File: config.mk
export PLATFORM = asap7
export DESIGN_NAME = instr_ctrl_unit
export DESIGN_NICKNAME = d
export VERILOG_FILES = /design/src/rtl/instr_ctrl_unit.sv
export SDC_FILE = /design/constraint.sdc
export NUM_CORES = 1
export LEC_CHECK = 0
export ABC_CLOCK_PERIOD_IN_PS = 600
export BUFFER_PORTS_ARGS = -buffer_cell BUFx3_ASAP7_75t_R
export CAP_MARGIN = 25
export CORE_ASPECT_RATIO = 1.2
export CORE_UTILIZATION = 40
export CORNER = TC
export CTS_CLUSTER_SIZE = 25
export DETAILED_ROUTE_END_ITERATION = 12
export GPL_ROUTABILITY_DRIVEN = 0
export HOLD_SLACK_MARGIN = 15.0
export PLACE_DENSITY = 0.71
export SYNTH_ARGS = -nofsm -noshare
export SYNTH_HDL_FRONTEND = slang
export SYNTH_SLANG_ARGS = --single-unit
export TNS_END_PERCENT = 100
File: constraint.sdc
# times in ps, capacitances in fF
create_clock -name CLK -period 600 [get_ports CLK]
set_input_delay 120 -clock CLK [delete_from_list [all_inputs] [get_ports CLK]]
set_output_delay 120 -clock CLK [all_outputs]
set_load 2 [all_outputs]
File: src/rtl/instr_ctrl_unit.sv
`default_nettype none
// ============================================================================
// Module      : instr_ctrl_unit
// Description : Multi-cycle fetch/decode/control sequencer for an 8x8 register
//               file plus ALU datapath. Fetches 32-bit instructions over a
//               valid handshake, holds the PC, decodes register addresses,
//               write enable, ALU operation and operand-mux selects, and
//               resolves jumps and branches using the ALU zero flag.
//
// Ports       : CLK          rising-edge clock
//               RESET        synchronous active-high reset
//               INSTR        instruction word from instruction memory
//               INSTR_VALID  INSTR valid (only looked at in FETCH)
//               ZERO         ALU zero flag (captured at the end of EXEC)
//               INSTR_REQ    fetch request, high throughout FETCH
//               PC           byte address of the current instruction
//               INADDRESS    register-file write address
//               OUT1ADDRESS  register-file read port 1 address (rt)
//               OUT2ADDRESS  register-file read port 2 address (rs)
//               WRITE        register-file write enable, one-cycle pulse in WB
//               ALUOP        000 FWD, 001 ADD, 010 AND, 011 OR
//               IMMEDIATE    8-bit immediate operand
//               IMM_SEL      ALU operand 2 taken from IMMEDIATE
//               NEG_SEL      ALU operand 2 two's-complement negated
//               ILLEGAL      sticky undefined-opcode flag
//
// Revision    : 1.0 - initial release
// ============================================================================
module instr_ctrl_unit (
    input  logic        CLK,
    input  logic        RESET,
    input  logic [31:0] INSTR,
    input  logic        INSTR_VALID,
    input  logic        ZERO,
    output logic        INSTR_REQ,
    output logic [31:0] PC,
    output logic [2:0]  INADDRESS,
    output logic [2:0]  OUT1ADDRESS,
    output logic [2:0]  OUT2ADDRESS,
    output logic        WRITE,
    output logic [2:0]  ALUOP,
    output logic [7:0]  IMMEDIATE,
    output logic        IMM_SEL,
    output logic        NEG_SEL,
    output logic        ILLEGAL
);

    localparam logic [7:0] OP_LOADI = 8'h00;
    localparam logic [7:0] OP_MOV   = 8'h01;
    localparam logic [7:0] OP_ADD   = 8'h02;
    localparam logic [7:0] OP_SUB   = 8'h03;
    localparam logic [7:0] OP_AND   = 8'h04;
    localparam logic [7:0] OP_OR    = 8'h05;
    localparam logic [7:0] OP_J     = 8'h06;
    localparam logic [7:0] OP_BEQ   = 8'h07;

    localparam logic [2:0] ALU_FWD  = 3'b000;
    localparam logic [2:0] ALU_ADD  = 3'b001;
    localparam logic [2:0] ALU_AND  = 3'b010;
    localparam logic [2:0] ALU_OR   = 3'b011;

    typedef enum logic [2:0] {
        S_RST    = 3'd0,
        S_FETCH  = 3'd1,
        S_DECODE = 3'd2,
        S_EXEC   = 3'd3,
        S_WB     = 3'd4
    } state_t;

    state_t      state_q, state_d;

    logic [7:0]  op_q;        // opcode of the instruction in flight
    logic [7:0]  off_q;       // signed word offset for j/beq
    logic        wr_en_q;     // instruction in flight writes the register file
    logic        zero_q;      // ZERO captured at the EXEC->WB edge
    logic        instr_req_q;
    logic        write_q;
    logic        illegal_q;
    logic [31:0] pc_q;
    logic [2:0]  in_addr_q, out1_addr_q, out2_addr_q, aluop_q;
    logic [7:0]  imm_q;
    logic        imm_sel_q, neg_sel_q;

    // Decode of the incoming word; only consumed on the FETCH->DECODE edge.
    logic [2:0]  dec_aluop;
    logic        dec_imm_sel, dec_neg_sel, dec_write, dec_illegal;

    logic [31:0] pc_plus4, pc_branch, pc_d;
    logic        take_branch;

    // Bits [15:11] of the source-1 field are not part of any register address.
    logic        unused_instr_bits;
    assign unused_instr_bits = ^INSTR[15:11];

    // ------------------------------------------------------------------------
    // Next-state logic
    // ------------------------------------------------------------------------
    always_comb begin
        state_d = state_q;
        case (state_q)
            S_RST:    state_d = S_FETCH;
            S_FETCH:  if (INSTR_VALID) state_d = S_DECODE;
            S_DECODE: state_d = S_EXEC;
            S_EXEC:   state_d = S_WB;
            S_WB:     state_d = S_FETCH;
            default:  state_d = S_RST;
        endcase
    end

    // ------------------------------------------------------------------------
    // Opcode decode
    // ------------------------------------------------------------------------
    always_comb begin
        dec_aluop   = ALU_FWD;
        dec_imm_sel = 1'b0;
        dec_neg_sel = 1'b0;
        dec_write   = 1'b0;
        dec_illegal = 1'b0;
        case (INSTR[31:24])
            OP_LOADI: begin dec_imm_sel = 1'b1; dec_write = 1'b1; end
            OP_MOV:   begin dec_write = 1'b1; end
            OP_ADD:   begin dec_aluop = ALU_ADD; dec_write = 1'b1; end
            OP_SUB:   begin dec_aluop = ALU_ADD; dec_neg_sel = 1'b1; dec_write = 1'b1; end
            OP_AND:   begin dec_aluop = ALU_AND; dec_write = 1'b1; end
            OP_OR:    begin dec_aluop = ALU_OR;  dec_write = 1'b1; end
            OP_J:     begin end
            // beq compares rt and rs by subtracting them in the ALU
            OP_BEQ:   begin dec_aluop = ALU_ADD; dec_neg_sel = 1'b1; end
            default:  begin dec_illegal = 1'b1; end
        endcase
    end

    // ------------------------------------------------------------------------
    // PC update: offset is in words, so sign-extend and scale by 4.
    // ------------------------------------------------------------------------
    assign pc_plus4    = pc_q + 32'd4;
    assign pc_branch   = pc_plus4 + {{22{off_q[7]}}, off_q, 2'b00};
    assign take_branch = (op_q == OP_J) || ((op_q == OP_BEQ) && zero_q);
    assign pc_d        = take_branch ? pc_branch : pc_plus4;

    // ------------------------------------------------------------------------
    // State and output registers
    // ------------------------------------------------------------------------
    always_ff @(posedge CLK) begin
        if (RESET) begin
            state_q     <= S_RST;
            op_q        <= 8'h00;
            off_q       <= 8'h00;
            wr_en_q     <= 1'b0;
            zero_q      <= 1'b0;
            instr_req_q <= 1'b0;
            write_q     <= 1'b0;
            illegal_q   <= 1'b0;
            pc_q        <= 32'h0;
            in_addr_q   <= 3'd0;
            out1_addr_q <= 3'd0;
            out2_addr_q <= 3'd0;
            aluop_q     <= ALU_FWD;
            imm_q       <= 8'h00;
            imm_sel_q   <= 1'b0;
            neg_sel_q   <= 1'b0;
        end else begin
            state_q     <= state_d;
            // Registered from the next state so the request is high for
            // exactly the cycles spent in FETCH.
            instr_req_q <= (state_d == S_FETCH);
            // Pulse lands in WB only for register-writing instructions.
            write_q     <= (state_q == S_EXEC) && wr_en_q;

            if ((state_q == S_FETCH) && INSTR_VALID) begin
                op_q        <= INSTR[31:24];
                off_q       <= INSTR[23:16];
                in_addr_q   <= INSTR[18:16];
                out1_addr_q <= INSTR[10:8];
                out2_addr_q <= INSTR[2:0];
                imm_q       <= INSTR[7:0];
                aluop_q     <= dec_aluop;
                imm_sel_q   <= dec_imm_sel;
                neg_sel_q   <= dec_neg_sel;
                wr_en_q     <= dec_write;
                if (dec_illegal) begin
                    illegal_q <= 1'b1;
                end
            end

            if (state_q == S_EXEC) begin
                zero_q <= ZERO;
            end

            if (state_q == S_WB) begin
                pc_q <= pc_d;
            end
        end
    end

    assign INSTR_REQ   = instr_req_q;
    assign PC          = pc_q;
    assign INADDRESS   = in_addr_q;
    assign OUT1ADDRESS = out1_addr_q;
    assign OUT2ADDRESS = out2_addr_q;
    assign WRITE       = write_q;
    assign ALUOP       = aluop_q;
    assign IMMEDIATE   = imm_q;
    assign IMM_SEL     = imm_sel_q;
    assign NEG_SEL     = neg_sel_q;
    assign ILLEGAL     = illegal_q;

endmodule
`default_nettype wire

==> flow_metrics.env <==
export IMPL_start_kind="flip-flop"
export IMPL_grt_pass1_vias=6316
export IMPL_path_common_cell="OA31x2"
export IMPL_pwr_density_cell_mw_per_mm2=3335
export IMPL_fillers=1199
export IMPL_htreeDepth=3
export IMPL_critPathBufInv=1
export IMPL_clkSlewWorstSetupHoldPaths_ps=32
export IMPL_drt_wl_total_microns=1946
export IMPL_die_x_microns=15.71
export IMPL_synth_cells=755
export IMPL_path_delay_family="compound AO/OA/AOI/OAI gates"
export IMPL_ys_warn_count=1
export IMPL_clock_path_buffers=2
export IMPL_overflow=0
export IMPL_hold_class="flip-flop to flip-flop"
export IMPL_cts_buffers=9
export IMPL_utilization=0.4550
export IMPL_ff_latch_area_sq_um=20.14
export IMPL_die_h_microns=18.45
export IMPL_start_util=0.4078
export IMPL_fmax_ghz=1.769
export IMPL_core_rowCount=60
export IMPL_crit_path_max_incr_delay_ps=79
export IMPL_track_usage=0.08003
export IMPL_syn_area_sq_um=90.25
export IMPL_worstMarginPinSlew_ps=216.0
export IMPL_avgSynthCellArea_sq_um=0.1195
export IMPL_nNetsFinal=844
export IMPL_final_common_cell="BUFx3"
export IMPL_insertion_delay_ps=68
export IMPL_r2r_end="PC[31]$_SDFFE_PP0P_"
export IMPL_min_period_ps=565.3
export IMPL_drt_first_pass_iters=6
export IMPL_cts_hold_buf=0
export IMPL_tns_ps=0
export IMPL_vias=6901
export IMPL_relSlewSlack=0.3249
export IMPL_final_cell_mix="101 x BUFx3, 71 x INVx1, 68 x DFFHQNx1, 58 x OA211x2, 48 x OA21x2"
export IMPL_cts_setup_buffers=0
export IMPL_async_reset_ff_frac=0
export IMPL_cpMaxStageDelayCell="DFFHQNx1"
export IMPL_finalSetupViolCount=0
export IMPL_core_area_sq_um=221.3
export IMPL_power_leakage_uw=0.1045
export IMPL_min_delay_start="ALUOP[0]$_SDFFE_PP0P_"
export IMPL_drc=0
export IMPL_die_area_sq_um=289.9
export IMPL_viasPerCell=7.412
export IMPL_worst_ep_arrival_time_ps=619
export IMPL_yosysTopAreaCellShare=0.2229
export IMPL_r2r_slack_ps=35
export IMPL_crit_path_end_kind="flip-flop"
export IMPL_diodes=0
export IMPL_cap_viol_max_count=0
export IMPL_yosysTopAreaCell="DFFHQNx1"
export IMPL_holdPathEnd="ALUOP[0]$_SDFFE_PP0P_"
export IMPL_finalCritPeriodShare=0.9421
export IMPL_grt_max_degree=49
export IMPL_ctsResizeCount=0
export IMPL_cts_root_buf="BUFx4"
export IMPL_synthToLayoutAreaGrowth_pct=11.58
export IMPL_ant_nets=0
export IMPL_drv_slew=0
export IMPL_place_area_sq_um=97.61
export IMPL_wl_per_cell_microns=2.090
export IMPL_finalHoldViolations=0
export IMPL_synth_seq_cells=69
export IMPL_cts_tree="built"
export IMPL_yosysSeqAreaShare=0.2229
export IMPL_io_pins=93
export IMPL_whs_path_depth=1
export IMPL_rr_worst_depth=14
export IMPL_synthTopCellsByArea="DFFHQNx1 22%, XNOR2x2 7.8%, OA211x2 7.5%"
export IMPL_whs_ps=57.71
export IMPL_fin_area_sq_um=100.7
export IMPL_rsz0062_at_grt="false"
export IMPL_finClkSkew_ps=5.405
export IMPL_critical_path_class="flip-flop to flip-flop"
export IMPL_multi_input_area_sq_um=61.70
export IMPL_clock_sinks=69
export IMPL_drive_gt1_frac=0.4686
export IMPL_outcome="finished, final reports clean"
export IMPL_synth_distinct_cells=44
export IMPL_worstPathMaxFanout=7
export IMPL_crit_path_cell_trace="XOR2x2, FAx1, INVx1, FAx1, AO211x2, AO32x1, AO211x2, OA211x2, OA31x2, OA221x2, OA31x2, XNOR2x1, OA21x2, OA31x2"
export IMPL_r2r_start="PC[2]$_SDFFE_PP0P_"
export IMPL_drt_iter0_markers=157
export IMPL_grt_pass1_wl_microns=3044
export IMPL_cp_startpoint="PC[2]$_SDFFE_PP0P_"
export IMPL_dpl_hpwl_microns=1434
export IMPL_ir_drop_mv=1.861
export IMPL_place_port_buffers=84
export IMPL_synth_top_flop_cell="DFFHQNx1"
export IMPL_crit_required_ps=654
[worst max path at each step]
stage	end	cells past startpoint
6_report	PC[31]$_SDFFE_PP0P_	14
5_1_grt	PC[31]$_SDFFE_PP0P_	14
4_1_cts	PC[31]$_SDFFE_PP0P_	14
3_5_place_dp	PC[31]$_SDFFE_PP0P_	14
3_3_place_gp	PC[31]$_SDFFE_PP0P_	14
2_1_floorplan	PC[31]$_SDFFE_PP0P_	14
[per-layer routing]
layer | share of wire | track usage | wire length (microns) | vias to the layer above
M7 | 0 | 0 | 0 | -
M3 | 0.52 | 0.1700 | 1010 | 333
M2 | 0.39 | 0.1753 | 750 | 3789
M5 | 0.022 | 0.02068 | 43 | 0
M6 | 0 | 0 | 0 | 0
M4 | 0.073 | 0.02155 | 142 | 58
M1 | - | - | - | 2721
[cell families after synthesis]
| group | Yosys count | synth area share |
|---|---|---|
| AO/OA/AOI/OAI | 224 | 0.2960 |
| XOR/XNOR | 58 | 0.1045 |
| adder cells (fa/ha/maj) | 5 | 0.008885 |
| buffers and inverters | 136 | 0.09289 |
| flip-flops | 69 | 0.2229 |
| other | 1 | 0.0004847 |
| AND/OR/NAND/NOR | 262 | 0.2743 |
[through the flow]
stage                     setup WS [ps]  total power, uW  instances
final                             34.72            335.9        931
after global routing              15.80            345.3        931
after CTS                         33.47            337.2        931
after detailed placement          34.65            224.6        915
after global placement            37.96            224.3        915
after floorplan                   78.58            210.9        757
[cell usage after synthesis, drive strengths merged, types with 14 or more instances]
cell type / n
OR3: 30
AOI21: 18
OA21: 48
AO21: 43
XNOR2: 53
AND3: 22
OR4: 20
DFFHQN: 69
NAND2: 44
OAI21: 14
OR2: 39
INV: 72
OA211: 58
BUF: 64
NOR2: 29
AND2: 41
[state kept, by name, indices dropped and copies added (netlist names), 2 cells and up]
signal       cells
PC              30
off_q            8
op_q             8
IMMEDIATE        6
OUT1ADDRESS      3
state_q          3
ALUOP            2
OUT2ADDRESS      2
[final cells by class]
type                    instances  share of cell area
flip-flops and latches         69              0.1999
well taps                     120             0.03475
repair buffers                102             0.08918
tie cells                       3            0.001303
clock inverters                 6             0.01723
inverters                      72             0.03142
multi-input cells             549              0.6127
clock buffers                  10             0.01346
[power breakdown]
group / switching, uW / internal (uW)
clock: 66.0 / 51.1
sequential: 5.51 / 144
combinational: 34.5 / 34.7
total: 106 / 230
Power figures use the tool's default switching activity.
